`config.mk`:
```
export PLATFORM = ihp-sg13g2
export DESIGN_NAME = mips_multicycle_control
export DESIGN_NICKNAME = d
export VERILOG_FILES = /design/src/rtl/mips_multicycle_control.sv
export SDC_FILE = /design/constraint.sdc
export NUM_CORES = 1
export LEC_CHECK = 0
export BUFFER_PORTS_ARGS = -buffer_cell sg13g2_buf_2
export CAP_MARGIN = 15
export CORE_AREA = 22 22 91 94
export CTS_BUF_LIST = sg13g2_buf_4 sg13g2_buf_8
export DETAILED_ROUTE_END_ITERATION = 6
export DIE_AREA = 0 0 113 116
export PLACE_DENSITY = 0.81
export SETUP_SLACK_MARGIN = 0.4
export SYNTH_ARGS = -nofsm -noshare
export SYNTH_HDL_FRONTEND = slang
export SYNTH_SLANG_ARGS = --single-unit
```
`constraint.sdc`:
```
create_clock -name clk -period 1 [get_ports clk]
set_input_delay 0.1 -clock clk [delete_from_list [all_inputs] [get_ports clk]]
set_output_delay 0.1 -clock clk [all_outputs]
set_load 0.05 [all_outputs]
```
`src/rtl/mips_multicycle_control.sv`:
```
// Multicycle control FSM for the MIPS core: walks each instruction through
// fetch/decode/execute/memory/writeback and drives the datapath controls.
module mips_multicycle_control #(
  parameter int MEM_WAIT_MAX  = 15,
  parameter bit ENABLE_JAL_JR = 1'b1,
  parameter bit ILLEGAL_TRAP  = 1'b1
) (
  input  logic        clk,
  input  logic        rst,
  input  logic [31:0] instr,
  input  logic        mem_ready,
  output logic        ir_write,
  output logic        pc_write,
  output logic [1:0]  pc_src,
  output logic        mem_read,
  output logic        mem_write,
  output logic        reg_write,
  output logic [1:0]  reg_dst,
  output logic [1:0]  mem_to_reg,
  output logic        alu_src_a,
  output logic [1:0]  alu_src_b,
  output logic [1:0]  alu_op,
  output logic        branch_eq,
  output logic        branch_ne,
  output logic        branch_gtz,
  output logic        instr_done,
  output logic        illegal,
  output logic        timeout,
  output logic [3:0]  state_out
);

  typedef enum logic [3:0] {
    S_FETCH  = 4'd0,
    S_DECODE = 4'd1,
    S_MEMADR = 4'd2,
    S_MEMRD  = 4'd3,
    S_MEMWB  = 4'd4,
    S_MEMWR  = 4'd5,
    S_EXEC_R = 4'd6,
    S_RWB    = 4'd7,
    S_EXEC_I = 4'd8,
    S_IWB    = 4'd9,
    S_BRANCH = 4'd10,
    S_JUMP   = 4'd11,
    S_JAL    = 4'd12,
    S_JR     = 4'd13,
    S_TRAP   = 4'd14
  } state_t;

  localparam logic [7:0] WAIT_MAX = 8'(MEM_WAIT_MAX);

  state_t     state;
  state_t     dec_next;
  logic       dec_bad;
  logic [7:0] wait_cnt;
  logic       in_wait;
  logic       wait_expired;
  logic [5:0] opcode;
  logic [5:0] funct;
  logic       unused_instr_bits;

  assign opcode            = instr[31:26];
  assign funct             = instr[5:0];
  assign unused_instr_bits = ^instr[25:6];
  assign state_out         = state;

  assign in_wait      = (state == S_FETCH) || (state == S_MEMRD) || (state == S_MEMWR);
  // A completing access in the same cycle beats the timeout.
  assign wait_expired = in_wait && !mem_ready && (wait_cnt == WAIT_MAX);

  // NOTE: every always_comb output gets a default first so no path can infer a latch.
  always_comb begin
    dec_next = S_FETCH;
    dec_bad  = 1'b0;
    case (opcode)
      6'b100011, 6'b100000, 6'b100001,
      6'b101011, 6'b101000, 6'b101001: dec_next = S_MEMADR;
      6'b000000: begin
        if (funct == 6'b001000) begin
          if (ENABLE_JAL_JR) dec_next = S_JR;
          else               dec_bad  = 1'b1;
        end else begin
          dec_next = S_EXEC_R;
        end
      end
      6'b001000, 6'b001100, 6'b001101, 6'b001010: dec_next = S_EXEC_I;
      6'b000100, 6'b000101, 6'b000111:            dec_next = S_BRANCH;
      6'b000010:                                  dec_next = S_JUMP;
      6'b000011: begin
        if (ENABLE_JAL_JR) dec_next = S_JAL;
        else               dec_bad  = 1'b1;
      end
      default: dec_bad = 1'b1;
    endcase
    if (dec_bad) dec_next = ILLEGAL_TRAP ? S_TRAP : S_FETCH;
  end

  // NOTE: sequential state uses non-blocking assignments so every register samples pre-edge values.
  always_ff @(posedge clk or negedge rst) begin
    if (!rst) begin
      state    <= S_FETCH;
      wait_cnt <= '0;
      illegal  <= 1'b0;
      timeout  <= 1'b0;
    end else begin
      wait_cnt <= (in_wait && !mem_ready && !wait_expired) ? wait_cnt + 8'd1 : 8'd0;
      if (wait_expired) begin
        state   <= S_TRAP;
        timeout <= 1'b1;
      end else begin
        case (state)
          S_FETCH:  if (mem_ready) state <= S_DECODE;
          S_DECODE: begin
            state <= dec_next;
            if (dec_bad && ILLEGAL_TRAP) illegal <= 1'b1;
          end
          // Stores are the 101xxx opcodes, loads 100xxx.
          S_MEMADR: state <= opcode[3] ? S_MEMWR : S_MEMRD;
          S_MEMRD:  if (mem_ready) state <= S_MEMWB;
          S_MEMWR:  if (mem_ready) state <= S_FETCH;
          S_EXEC_R: state <= S_RWB;
          S_EXEC_I: state <= S_IWB;
          S_TRAP:   state <= S_TRAP;
          default:  state <= S_FETCH;
        endcase
      end
    end
  end

  always_comb begin
    ir_write   = 1'b0;
    pc_write   = 1'b0;
    pc_src     = 2'd0;
    mem_read   = 1'b0;
    mem_write  = 1'b0;
    reg_write  = 1'b0;
    reg_dst    = 2'd0;
    mem_to_reg = 2'd0;
    alu_src_a  = 1'b0;
    alu_src_b  = 2'd0;
    alu_op     = 2'd0;
    branch_eq  = 1'b0;
    branch_ne  = 1'b0;
    branch_gtz = 1'b0;
    instr_done = 1'b0;
    case (state)
      S_FETCH: begin
        mem_read  = 1'b1;
        alu_src_b = 2'd1;
        // Gated by rst so a held-ready memory cannot load IR/PC during reset.
        ir_write  = mem_ready && rst;
        pc_write  = mem_ready && rst;
      end
      S_DECODE: begin
        alu_src_b  = 2'd3;
        instr_done = dec_bad && !ILLEGAL_TRAP;
      end
      S_MEMADR: begin
        alu_src_a = 1'b1;
        alu_src_b = 2'd2;
      end
      S_MEMRD: mem_read = 1'b1;
      S_MEMWB: begin
        mem_to_reg = 2'd1;
        reg_write  = 1'b1;
        instr_done = 1'b1;
      end
      S_MEMWR: begin
        mem_write  = 1'b1;
        instr_done = mem_ready;
      end
      S_EXEC_R: begin
        alu_src_a = 1'b1;
        alu_op    = 2'd2;
      end
      S_RWB: begin
        reg_dst    = 2'd1;
        reg_write  = 1'b1;
        instr_done = 1'b1;
      end
      S_EXEC_I: begin
        alu_src_a = 1'b1;
        alu_src_b = 2'd2;
        alu_op    = 2'd3;
      end
      S_IWB: begin
        reg_write  = 1'b1;
        instr_done = 1'b1;
      end
      S_BRANCH: begin
        alu_src_a  = 1'b1;
        alu_op     = 2'd1;
        pc_src     = 2'd1;
        instr_done = 1'b1;
        branch_eq  = (opcode == 6'b000100);
        branch_ne  = (opcode == 6'b000101);
        branch_gtz = (opcode == 6'b000111);
      end
      S_JUMP: begin
        pc_src     = 2'd2;
        pc_write   = 1'b1;
        instr_done = 1'b1;
      end
      S_JAL: begin
        pc_src     = 2'd2;
        pc_write   = 1'b1;
        reg_dst    = 2'd2;
        mem_to_reg = 2'd2;
        reg_write  = 1'b1;
        instr_done = 1'b1;
      end
      S_JR: begin
        pc_src     = 2'd3;
        pc_write   = 1'b1;
        instr_done = 1'b1;
      end
      default: ;
    endcase
  end

endmodule

```
`ihp-sg13g2_excerpts/config.mk`:
```
# Excerpt of ihp-sg13g2/config.mk
# A value set with ?= is a default, which the design's own settings replace.
export DONT_USE_CELLS += \
sg13g2_lgcp_1 \
sg13g2_sighold \
sg13g2_slgcp_1 \
sg13g2_dfrbp_2
export MIN_ROUTING_LAYER    ?= Metal2
export MAX_ROUTING_LAYER    ?= Metal5
```
`ihp-sg13g2_excerpts/tech.lef`:
```
# Excerpt of ihp-sg13g2/lef/sg13g2_tech.lef
LAYER Metal1
  TYPE ROUTING ;
  DIRECTION HORIZONTAL ;
  PITCH 0.42 ;
  WIDTH 0.16 ;
END Metal1
LAYER Metal2
  TYPE ROUTING ;
  DIRECTION VERTICAL ;
  PITCH 0.48 ;
  WIDTH 0.20 ;
END Metal2
LAYER Metal3
  TYPE ROUTING ;
  DIRECTION HORIZONTAL ;
  PITCH 0.42 ;
  WIDTH 0.20 ;
END Metal3
LAYER Metal4
  TYPE ROUTING ;
  DIRECTION VERTICAL ;
  PITCH 0.48 ;
  WIDTH 0.20 ;
END Metal4
LAYER Metal5
  TYPE ROUTING ;
  DIRECTION HORIZONTAL ;
  PITCH 0.42 ;
  WIDTH 0.20 ;
END Metal5
# Excerpt of ihp-sg13g2/lef/sg13g2_stdcell.lef
SITE CoreSite
  CLASS CORE ;
  SIZE 0.48 BY 3.78 ;
END CoreSite
```
`ihp-sg13g2_excerpts/setRC.tcl`:
```
# Excerpt of ihp-sg13g2/setRC.tcl
# kohm/um and pF/um, for estimates until the routed wires are extracted.
set_layer_rc -layer Metal2 -resistance 2.53519E-03 -capacitance 1.69121E-04
set_layer_rc -layer Metal3 -resistance 1.54329E-03 -capacitance 1.82832E-04
set_layer_rc -layer Metal4 -resistance 6.31424E-04 -capacitance 1.66454E-04
set_layer_rc -layer Metal5 -resistance 6.84051E-04 -capacitance 8.57431E-05
set_wire_rc -signal -resistance 2.07259E-03 -capacitance 1.73072E-04
set_wire_rc -clock -resistance 2.48603E-03 -capacitance 1.44812E-04
```
`ihp-sg13g2_excerpts/cells.lib`:
```
/* Parts of the Liberty data used for synthesis and timing (excerpt, values as in the source).
   Cells: for some kinds of gate, the type with the most instances after synthesis of the first run.
   It also covers part of the worst setup path after layout of the first run. Delay tables are given
   for some arcs of that path, cut to the rows and columns near its slews and loads. Of an arc's
   conditions, only those that set its delay on the path are kept. Other cells, attributes and
   tables are omitted. */
/* ihp-sg13g2/lib/sg13g2_stdcell_typ_1p20V_25C.lib */
library (sg13g2_stdcell_typ_1p20V_25C) {
  delay_model : table_lookup;
  capacitive_load_unit (1,pf);
  leakage_power_unit : "1pW";
  time_unit : "1ns";
  voltage_unit : "1V";
  nom_temperature : 25;
  nom_voltage : 1.2;
  operating_conditions (sg13g2_stdcell_typ_1p20V_25C) {
    process : 1;
    temperature : 25;
    voltage : 1.2;
  }
  lu_table_template (TIMING_DELAY_7x7ds1) {
    variable_1 : input_net_transition;
    variable_2 : total_output_net_capacitance;
  }
  cell (sg13g2_and2_1) {
    area : 9.072;
    pin (X) {
      direction : "output";
      function : "(A*B)";
      timing () {
        related_pin : "A";
        timing_sense : positive_unate;
        timing_type : combinational;
        cell_rise (TIMING_DELAY_7x7ds1) {
          index_1 ("0.0186, 0.0966, 0.174, 0.3294");
          index_2 ("0.001, 0.0234, 0.039");
          values ( \
            "0.0662975, 0.135082, 0.178785", \
            "0.0984872, 0.168245, 0.211872", \
            "0.119611, 0.190195, 0.234048", \
            "0.149466, 0.222967, 0.266575" \
          );
        }
      }
    }
    pin (A) {
      direction : "input";
      capacitance : 0.00254256;
      rise_capacitance : 0.00254437;
      fall_capacitance : 0.00254074;
    }
    pin (B) {
      direction : "input";
      capacitance : 0.00253612;
      rise_capacitance : 0.0025895;
      fall_capacitance : 0.00248274;
    }
  }
  cell (sg13g2_buf_2) {
    area : 9.072;
    pin (X) {
      direction : "output";
      function : "A";
      timing () {
        related_pin : "A";
        timing_sense : positive_unate;
        timing_type : combinational;
        cell_rise (TIMING_DELAY_7x7ds1) {
          index_1 ("0.0966, 0.174, 0.3294");
          index_2 ("0.001, 0.0468, 0.078");
          values ( \
            "0.0935084, 0.164723, 0.20844", \
            "0.117733, 0.190429, 0.234213", \
            "0.152792, 0.229717, 0.272788" \
          );
        }
      }
    }
    pin (A) {
      direction : "input";
      capacitance : 0.00261926;
      rise_capacitance : 0.002663;
      fall_capacitance : 0.00257552;
    }
  }
  cell (sg13g2_dfrbpq_1) {
    area : 48.9888;
    cell_leakage_power : 510.516;
    pin (Q) {
      direction : "output";
      function : "IQ";
    }
    pin (CLK) {
      direction : "input";
      capacitance : 0.00276968;
      rise_capacitance : 0.00296935;
      fall_capacitance : 0.00253673;
    }
    pin (D) {
      direction : "input";
      capacitance : 0.00141962;
      rise_capacitance : 0.00140953;
      fall_capacitance : 0.00142972;
    }
    pin (RESET_B) {
      direction : "input";
      capacitance : 0.00508666;
      rise_capacitance : 0.00509659;
      fall_capacitance : 0.00507838;
    }
    ff (IQ,IQN) {
      clear : "RESET_B'";
      clocked_on : "CLK";
      next_state : "D";
    }
  }
  cell (sg13g2_dfrbpq_2) {
    area : 50.8032;
    pin (Q) {
      direction : "output";
      function : "IQ";
      timing () {
        related_pin : "CLK";
        timing_sense : non_unate;
        timing_type : rising_edge;
        cell_rise (TIMING_DELAY_7x7ds1) {
          index_1 ("0.0186, 0.0966, 0.174");
          index_2 ("0.001, 0.0468");
          values ( \
            "0.167479, 0.239245", \
            "0.205028, 0.276785", \
            "0.230715, 0.302456" \
          );
        }
      }
    }
    pin (CLK) {
      direction : "input";
      capacitance : 0.00277906;
      rise_capacitance : 0.00297907;
      fall_capacitance : 0.00254571;
    }
    pin (D) {
      direction : "input";
      capacitance : 0.00142328;
      rise_capacitance : 0.00141333;
      fall_capacitance : 0.00143324;
    }
    pin (RESET_B) {
      direction : "input";
      capacitance : 0.00513072;
      rise_capacitance : 0.00514108;
      fall_capacitance : 0.00512209;
    }
    ff (IQ,IQN) {
      clear : "RESET_B'";
      clocked_on : "CLK";
      next_state : "D";
    }
  }
  cell (sg13g2_inv_1) {
    area : 5.4432;
    cell_leakage_power : 63.0032;
    pin (Y) {
      direction : "output";
      function : "!(A)";
    }
    pin (A) {
      direction : "input";
      capacitance : 0.00286745;
      rise_capacitance : 0.0029192;
      fall_capacitance : 0.00281571;
    }
  }
  cell (sg13g2_nor2_1) {
    area : 7.2576;
    cell_leakage_power : 82.9235;
    pin (Y) {
      direction : "output";
      function : "!(A+B)";
    }
    pin (A) {
      direction : "input";
      capacitance : 0.00304068;
      rise_capacitance : 0.00301218;
      fall_capacitance : 0.00306918;
    }
    pin (B) {
      direction : "input";
      capacitance : 0.00291906;
      rise_capacitance : 0.00299277;
      fall_capacitance : 0.00284534;
    }
  }
  cell (sg13g2_o21ai_1) {
    area : 9.072;
    cell_leakage_power : 126.64;
    pin (Y) {
      direction : "output";
      function : "!((A1+A2)*B1)";
      timing () {
        related_pin : "A2";
        timing_sense : negative_unate;
        timing_type : combinational;
        cell_rise (TIMING_DELAY_7x7ds1) {
          index_1 ("0.0186, 0.0966");
          index_2 ("0.001, 0.0234");
          values ( \
            "0.0584838, 0.216364", \
            "0.0878974, 0.251992" \
          );
        }
      }
    }
    pin (A1) {
      direction : "input";
      capacitance : 0.00337155;
      rise_capacitance : 0.00346418;
      fall_capacitance : 0.00327892;
    }
    pin (A2) {
      direction : "input";
      capacitance : 0.0033406;
      rise_capacitance : 0.00352754;
      fall_capacitance : 0.00315366;
    }
    pin (B1) {
      direction : "input";
      capacitance : 0.00320963;
      rise_capacitance : 0.00329962;
      fall_capacitance : 0.00311964;
    }
  }
  cell (sg13g2_xor2_1) {
    area : 14.5152;
    pin (X) {
      direction : "output";
      function : "(A^B)";
      timing () {
        related_pin : "A";
        timing_sense : positive_unate;
        timing_type : combinational;
        when : "!B";
        cell_rise (TIMING_DELAY_7x7ds1) {
          index_1 ("0.0186, 0.0966");
          index_2 ("0.001, 0.0234");
          values ( \
            "0.0718354, 0.20564", \
            "0.108702, 0.241829" \
          );
        }
      }
    }
    pin (A) {
      direction : "input";
      capacitance : 0.00574527;
      rise_capacitance : 0.00581365;
      fall_capacitance : 0.00567688;
    }
    pin (B) {
      direction : "input";
      capacitance : 0.00513561;
      rise_capacitance : 0.00521677;
      fall_capacitance : 0.00505445;
    }
  }
}
```
# After elaboration in Yosys (flattened, before gate mapping)

Cells that the tools add are included.

Memory bits (read-only): 0
RAM bits: 0
Bits in registers: 14
Memories kept: 0
Output and inout port bits: 26
Input bits: 35
Latch bits: 0
Logic and storage cells: 89

Muxes and demuxes: 25
Div/mod/pow operators: 0
Shift-type cells: 0
$add $sub $neg: 1
Equal/unequal tests: 34
Reduce and logical (&&, ||, !) cells: 23
Order comparisons: 0
$mul: 0
Bitwise logic cells: 2

Operators by type and width:

| kind                  | number |
|---|---|
| $eq A6 B6 Y1 const B  | 6 |
| $pmux W4 S8           | 1 |
| $eq A6 B4 Y1 const B  | 5 |
| $eq A4 B4 Y1 const B  | 7 |
| $mux W4               | 6 |
| $pmux W4 S6           | 1 |
| $eq A6 B3 Y1 const B  | 3 |
| $pmux W2 S3           | 3 |
| $eq A4 B3 Y1 const B  | 4 |
| $reduce_or A16 Y1     | 1 |
| $eq A6 B2 Y1 const B  | 2 |
| $reduce_or A4 Y1      | 3 |
| $ne A3 B3 Y1 const B  | 3 |
| $add A8 B1 Y8 const B | 1 |
| $eq A4 B2 Y1 const B  | 2 |
| $eq A8 B4 Y1 const B  | 1 |
| $mux W1               | 8 |
| $mux W8               | 1 |
| $pmux W2 S2           | 2 |
| $reduce_or A7 Y1      | 1 |
| $logic_not A6 Y1      | 1 |
| $reduce_and A3 Y1     | 2 |
| $reduce_or A2 Y1      | 3 |
| $reduce_or A3 Y1      | 2 |
| other kinds (9)       | 16 |

# Logic depth before layout (Yosys ltp)

Gate-level depths: netlist of the first run.

Depth after elaboration: 8
Depth in mapped cells: 7
Depth with buffers taken out: 6

# Least setup slack after synthesis of the first run

OpenSTA, ideal clock, no wires.

Kind: register to output
Start point: reg state[1], in the netlist state_out[1]
End point: out branch_eq
Required time: 0.900 ns
Path slack: -0.500 ns
Arrival: 1.400 ns
Buffers on the path: 0
Stages on the path, launching flop included: 6
Cell sequence: dfrbpq_1 > inv_1 > nor2_1 > and4_1 > inv_1 > nor3_1

Word-level cells in the longest chain between the ends: 2

RTL lines:

| item                   | RTL line | text |
|---|---|---|
| from (decl)            | 52       | `state_t state;` |
| from (signal assigned) | 114      | `state <= dec_next;` |
| from (signal assigned) | 118      | `S_MEMADR: state <= opcode[3] ? S_MEMWR : S_MEMRD;` |
| $eq A4 B4 Y1           | 146      | `case (state)` |
| $mux W1                | 146      |  |
| to (decl)              | 23       | `output logic branch_eq,` |

No other way between the ends.

# Worst setup path in the final report of the first run

Start point: reg state[2], in the netlist state_out[2]
End point: reg state[3], in the netlist state_out[3]

Word-level cells in the longest chain between the ends: 7

RTL lines:

| item                                             | RTL line | text |
|---|---|---|
| $eq A4 B2 Y1 or $logic_not A4 Y1 (tied branches) | 67, 111  |  |
| $logic_or A1 B1 Y1 (2 in a row)                  | 67       | `assign in_wait = (state == S_FETCH) \|\| (state == S_MEMRD) \|\| (state == S_MEMWR);` |
| $logic_and A1 B1 Y1 (2 in a row)                 | 69       | `assign wait_expired = in_wait && !mem_ready && (wait_cnt == WAIT_MAX);` |
| $ne A3 B3 Y1 (no source line)                    | --       |  |
| $reduce_and A3 Y1 (no source line)               | --       |  |

Several ways; a longest one is shown, not always the timed one.
A chain may end at the register's enable or synchronous reset.

# Use of the excerpt's cells after synthesis of the first run

Cells by type:

| library cell     | number | total area (µm²) |
|---|---|---|
| nor2_1           | 30     | 217.7 |
| dfrbpq_1         | 14     | 685.8 |
| o21ai_1          | 10     | 90.7 |
| inv_1            | 9      | 49.0 |
| xor2_1           | 7      | 101.6 |
| and2_1           | 5      | 45.4 |
| buf_2            | 2      | 18.1 |
| other types (26) | 75     | 798.3 |
| total            | 152    | 2006.7 |

# Cell delays on the worst setup path of the routed design of the first run

With extracted wires. A load is pins plus wire; the timer also models wire resistance, so a delay can differ from the table's value at that load.

Kind: register to register
Launch clock arrival: 0.1738 ns

Arcs:

| library cell | timing arc | edge in and out | wire delay to the input (ns) | input slew (ns) | fanout | load (pF) | arc delay (ns) |
|---|---|---|---|---|---|---|---|
| dfrbpq_2     | CLK to Q   | rise to rise    | 0.0000                       | 0.0506          | 5      | 0.0280    | 0.2249 |
| xor2_1       | A to X     | rise to rise    | 0.0003                       | 0.0680          | 2      | 0.0134    | 0.1692 |
| buf_2        | A to X     | rise to rise    | 0.0001                       | 0.1356          | 2      | 0.0140    | 0.1260 |
| buf_1        | A to X     | rise to rise    | 0.0002                       | 0.0430          | 1      | 0.0072    | 0.0784 |
| buf_1        | A to X     | rise to rise    | 0.0001                       | 0.0389          | 1      | 0.0062    | 0.0735 |
| nand3_1      | C to Y     | rise to fall    | 0.0001                       | 0.0347          | 1      | 0.0070    | 0.0993 |
| nor2b_1      | B_N to Y   | fall to fall    | 0.0001                       | 0.0962          | 1      | 0.0046    | 0.1010 |
| o21ai_1      | A2 to Y    | fall to rise    | 0.0000                       | 0.0377          | 1      | 0.0083    | 0.1174 |
| and2_1       | A to X     | rise to rise    | 0.0001                       | 0.1147          | 1      | 0.0044    | 0.1140 |

Arrival: 1.2782 ns
Required time: 1.0584 ns
Path slack: -0.2198 ns

==> results.toml, run 1 <==
[placement]
dp_hpwl_um = 4090
pre_cts_ws_ns = -0.0559
dp.cells = 223
io_buffer_count = 40
gp_congestion = 0.542

[clock_tree]
cts_tree = "done"
cts.path.max_buffers = 2
cts.reportedPaths.clkPinSlew_ns = 0.05
cts-hold-fix-buffers = 0
insertion_delay_ns = 0.17
cts-buffers-inserted = 3
cts_root_buf = "buf_4"
cts.sinks = 14
htree_levels = 1

[sta]
finalSetupTns_ns = -4.04
finalSetupViolations = 32
maxSlewHeadroom_pct = 91.2
drv_fanout = 0
min_period_ns = 1.22
rsz0062_at_grt = "yes"
finalCritPeriodShare_pct = 122
report.final.slew_viol_count = 0
hold_viol_final = 0
clock_skew_ns = 0.00241
fin_ws_ns = -0.220
max_freq_ghz = 0.820
fin_hold_ws_ns = 0.125
tightest_slew_ns = 0.222

[detailed_routing]
drtPass1Iterations = 4
drc_errors = 0
via_count = 1590
wl_per_cell_um = 28.6
via_per_inst = 6.09
ant_nets = 0
drt_iter0_drc = 112
routed_wl_um = 7470

[setup_path]
path_class = "flop to flop"
r2r_end = "state_out[3]"
endpoint = "state_out[3]"
cpMostUsedCell = "buf_1"
cp.arrival_ns = 1.28
reg2reg_depth = 8
crit_slowest_cell = "dfrbpq_2"
startpoint = "state_out[2]"
crit_family = "simple AND/OR/NAND/NOR gates"
cp.buffers_inverters = 3
worst-endpoint-required_ns = 1.06
rrSetupSlack_ns = -0.22
crit_chain = "xor2_1 -> buf_2 -> buf_1 -> buf_1 -> nand3_1 -> nor2b_1 -> o21ai_1 -> and2_1"
cp.depth = 8
critPathMaxStageDelay_ns = 0.22
startpoint_type = "flop"
rr_startpoint = "state_out[2]"
end_kind = "flop"
path_max_fanout = 5

[power_and_ir_drop]
powerDensity_mw_per_mm2 = 1400
p_leak_nw = 104
max-vdd-ir-drop_mv = 15.2
power_mw = 5.28

[hold_path]
hp-class = "primary input to async pin"

[layout]
instances_no_fill = 261
area_delta_synth_final_pct = 88.2
num_antenna_cells = 0
layout-drive-gt1-share_pct = 47.5
nNetsFinal = 297

[floorplan]
core_mm2 = 0.00467
initial_core_util_pct = 43.0
die-area_mm2 = 0.0131
pin_count = 61
rows = 18
die_y_um = 116
die_x_um = 113
tap_cells = 0

[synth]
syn-instance-count = 152
ys_seq_area_share_pct = 34.2
ys_ff_latch = 14
synth_area_mm2 = 0.00201
syn_area_per_cell_um2 = 13.2
syn_nets = 187
ys_warn_count = 1
ys_types = 33

[global_route]
grt-ovfl-total = 0
antenna_found_initial = 0
grt.total_usage_pct = 6.30
first_global_vias = 1444
grt_max_degree = 9
grt_pass1_wl_um = 9400

[run]
cap_violations = 0

[run_status]
failed_checks = "negative setup slack"
status = "finished, violations left"
## how the worst min path moves through the flow
stage / startpoint / to
2_1_floorplan: rst / illegal
3_3_place_gp: illegal / illegal
3_5_place_dp: illegal / illegal
4_1_cts: rst / illegal
5_1_grt: rst / illegal
6_report: rst / illegal
## sequential cells by signal (all words and copies together) (netlist names)
name / count
illegal: 1
timeout: 1
wait_cnt: 8
state_out: 4
## layer usage
| layer | GRT usage (%) | vias to the layer above | part of all wire [%] | wire, um |
|---|---|---|---|---|
| Metal3 | 8.58 | 95 | 36 | 2690 |
| Metal1 | - | 752 | - | - |
| Metal4 | 0.783 | 0 | 11 | 853 |
| Metal5 | 0 | - | 0 | 0 |
| Metal2 | 16.8 | 743 | 53 | 3930 |
## synth_stat cells
| cell | count | area share (%) |
|---|---|---|
| nand2_1 | 7 | 2.5 |
| nand3b_1 | 1 | 0.63 |
| dfrbpq_1 | 14 | 34 |
| xnor2_1 | 3 | 2.2 |
| nor4_2 | 1 | 1.1 |
| mux2_1 | 1 | 0.90 |
| nand2_2 | 2 | 1.1 |
| nor2b_2 | 1 | 0.63 |
| a21oi_1 | 6 | 2.7 |
| nor3_2 | 1 | 0.81 |
| a221oi_1 | 2 | 1.4 |
| buf_2 | 2 | 0.90 |
| or2_1 | 1 | 0.45 |
| a21oi_2 | 1 | 0.72 |
| xor2_1 | 7 | 5.1 |
| a21o_1 | 3 | 1.9 |
| a22oi_1 | 1 | 0.54 |
| nor2b_1 | 5 | 2.3 |
| inv_1 | 9 | 2.4 |
| nor2_1 | 30 | 11 |
| nand3_1 | 8 | 3.6 |
| nor3_1 | 9 | 4.1 |
| and4_1 | 2 | 1.4 |
| nor4_1 | 5 | 2.7 |
| o21ai_1 | 10 | 4.5 |
| buf_1 | 4 | 1.4 |
| and3_1 | 2 | 1.3 |
| and2_1 | 5 | 2.3 |
| nand2b_1 | 5 | 2.3 |
| or3_1 | 1 | 0.63 |
| buf_8 | 1 | 1.2 |
| nand4_1 | 1 | 0.54 |
| or4_1 | 1 | 0.72 |
## layout by cell type (no fill, tap or decap), types with 7 or more instances in the layout
cell	count
buf_1	48
buf_2	24
buf_8	34
dfrbpq_1	9
nand3_1	8
nor2_1	10
nor2_2	20
nor3_2	9
o21ai_1	10
xor2_1	7
## where the power goes
group	internal [mW]	total, mW	switching [mW]
combinational	2.00	4.03	2.04
clock	0.114	0.229	0.115
sequential	0.929	1.02	0.0917
## stage by stage
stage / utilization [%] / area, um2
3_5_place_dp: 57.9 / 2710
2_1_floorplan: - / 2210
5_1_grt: 80.9 / 3780
4_1_cts: 72.2 / 3370
3_3_place_gp: 57.9 / 2710
6_report: 80.9 / 3780
## what timing repair did
item | in CTS | in global routing
pin swaps | 24 | 17
endpoints found under the setup margin | 40 | 40
setup buffers | 18 | 16
gates cloned | 0 | 0
gates resized for setup | 77 | 34
## layout make-up
class                      count  area (um2)
timing repair buffer         112        1580
multi-input combinational    122        1380
fill                         170         893
sequential                    14         695
inverter                       9        78.0
clock buffer                   3        43.5
clock inverter                 1        5.44
## kinds of logic (layout without fill, tap and decap cells)
group,count (synthesis),in the layout,synth area share (%)
and+or+nand+nor,88,88,39.9
AOI/OAI and AO/OA,23,23,11.8
buffers and inverters,16,125,5.97
DFF,14,14,34.2
xor gates and xnor gates,10,10,7.23
muxes,1,1,0.904
(Power assumes the default switching activity.)
==> run 2: changes to the inputs <==
RECOVER_POWER = 25   (was not set)
==> results.toml, run 2 (same netlist as run 1, synthesis figures left out) <==
[run_status]
status = "finished, violations left"
failed_checks = "negative setup slack"

[floorplan]
die_x_um = 113
rows = 18
initial_core_util_pct = 43.0
die-area_mm2 = 0.0131
tap_cells = 0
die_y_um = 116
core_mm2 = 0.00467
pin_count = 61

[clock_tree]
htree_levels = 1
insertion_delay_ns = 0.17
cts.reportedPaths.clkPinSlew_ns = 0.05
cts_root_buf = "buf_4"
cts.sinks = 14
cts_tree = "done"
cts.path.max_buffers = 2
cts-buffers-inserted = 3

[global_route]
grt-ovfl-total = 0
first_global_vias = 1444
antenna_found_initial = 0
grt_pass1_wl_um = 9400
grt_max_degree = 9
grt.total_usage_pct = 6.30

[layout]
layout-drive-gt1-share_pct = 47.1
multi_input_area_mm2 = 0.00138
mostFrequentLayoutCells = "buf_1, buf_8, buf_2, nor2_2"
largest_reg_flops = 8
largest_register = "wait_cnt"
nNetsFinal = 297
seq_area_um2 = 695
num_antenna_cells = 0
final_common_cell = "buf_1"
fill_cells = 171
area_delta_synth_final_pct = 88.2

[sta]
hold_viol_final = 0
max_freq_ghz = 0.822
min_period_ns = 1.22
finalSetupTns_ns = -4.03
finalSetupViolations = 32
drv_fanout = 0
finalCritPeriodShare_pct = 122
rsz0062_at_grt = "yes"
clock_skew_ns = 0.00189
fin_ws_ns = -0.217
maxSlewHeadroom_pct = 91.1
tightest_slew_ns = 0.222
report.final.slew_viol_count = 0

[placement]
gp_congestion = 0.542
io_buffer_count = 40
dp_hpwl_um = 4090

[setup_path]
startpoint = "state_out[2]"
end_kind = "flop"
rrSetupSlack_ns = -0.22
startpoint_type = "flop"
r2r_end = "state_out[3]"
reg2reg_depth = 8
rr_startpoint = "state_out[2]"
worst-endpoint-required_ns = 1.06
cp.arrival_ns = 1.28
path_max_fanout = 5
path_class = "flop to flop"

[detailed_routing]
drc_errors = 0
drt_iter0_drc = 110
via_count = 1588
ant_nets = 0
drtPass1Iterations = 4
wl_per_cell_um = 28.6
via_per_inst = 6.08
routed_wl_um = 7460

[power_and_ir_drop]
p_leak_nw = 103
power_mw = 5.28
power.internal_mw = 3.04
powerDensity_mw_per_mm2 = 1400
power_frac_seq_pct = 19.3
clkPwrFrac_pct = 4.3
netSwitchingPower_mw = 2.24
max-vdd-ir-drop_mv = 15.2
combPwrFrac_pct = 76.4
switching_share_pct = 42.4

[hold_path]
hp-class = "primary input to async pin"

[run]
cap_violations = 0
## run 2: worst max-delay path by stage
stage / endpoint / depth (start not counted)
CTS: pc_write / 6
global placement: state_out[2] / 5
global route: timeout / 7
detailed placement: timeout / 6
floorplan: instr_done / 5
finish: state_out[3] / 8
## run 2: power by group through the flow
stage | clock network [mW] | logic, mW | registers (mW)
6_report | 0.228 | 4.03 | 1.02
5_1_grt | 0.246 | 4.21 | 1.03
4_1_cts | 0.223 | 3.17 | 1.03
3_5_place_dp | 0 | 2.27 | 1.03
3_3_place_gp | 0 | 2.26 | 1.03
2_1_floorplan | 0 | 1.60 | 1.16
## run 2: metrics by stage
stage | hold slack [ns] | util (%) | cell area (um2) | worst slack, ns | instances
floorplan | 0.197 | - | 2210 | -0.166 | 152
global placement | 0.273 | 57.9 | 2710 | -0.0320 | 223
detailed placement | 0.275 | 57.9 | 2710 | -0.0559 | 223
CTS | 0.125 | 72.2 | 3370 | -0.105 | 245
global route | 0.191 | 80.8 | 3780 | -0.261 | 261
finish | 0.178 | 80.8 | 3780 | -0.217 | 261
## run 2: critical path, cell delays in order, from the launching register on
cell	delay, ns
dfrbpq_2	0.23
xor2_1	0.17
buf_2	0.13
buf_1	0.08
buf_1	0.07
nand3_1	0.10
nor2b_1	0.10
o21ai_1	0.12
and2_1	0.11
## run 2: layout make-up
cell class / count / area share (%)
multi-input cells: 122 / 36.5
repair buffers: 112 / 41.8
clock buffers: 3 / 1.15
inverters: 9 / 2.07
flip-flops and latches: 14 / 18.4
clock inverters: 1 / 0.144
## run 2: what timing repair did
| action | 4_1_cts | 5_1_grt |
|---|---|---|
| pin swaps | 24 | 17 |
| setup endpoints to repair | 40 | 40 |
| resized for setup | 77 | 34 |
| setup buffers | 18 | 16 |
| hold buffers | 0 | 0 |
## run 2: per-layer routing
layer / global-route usage, % / wire [um] / share of wire, %
Metal2: 16.8 / 3910 / 52
Metal4: 0.783 / 867 / 12
Metal3: 8.58 / 2680 / 36
Metal5: 0 / 0 / 0
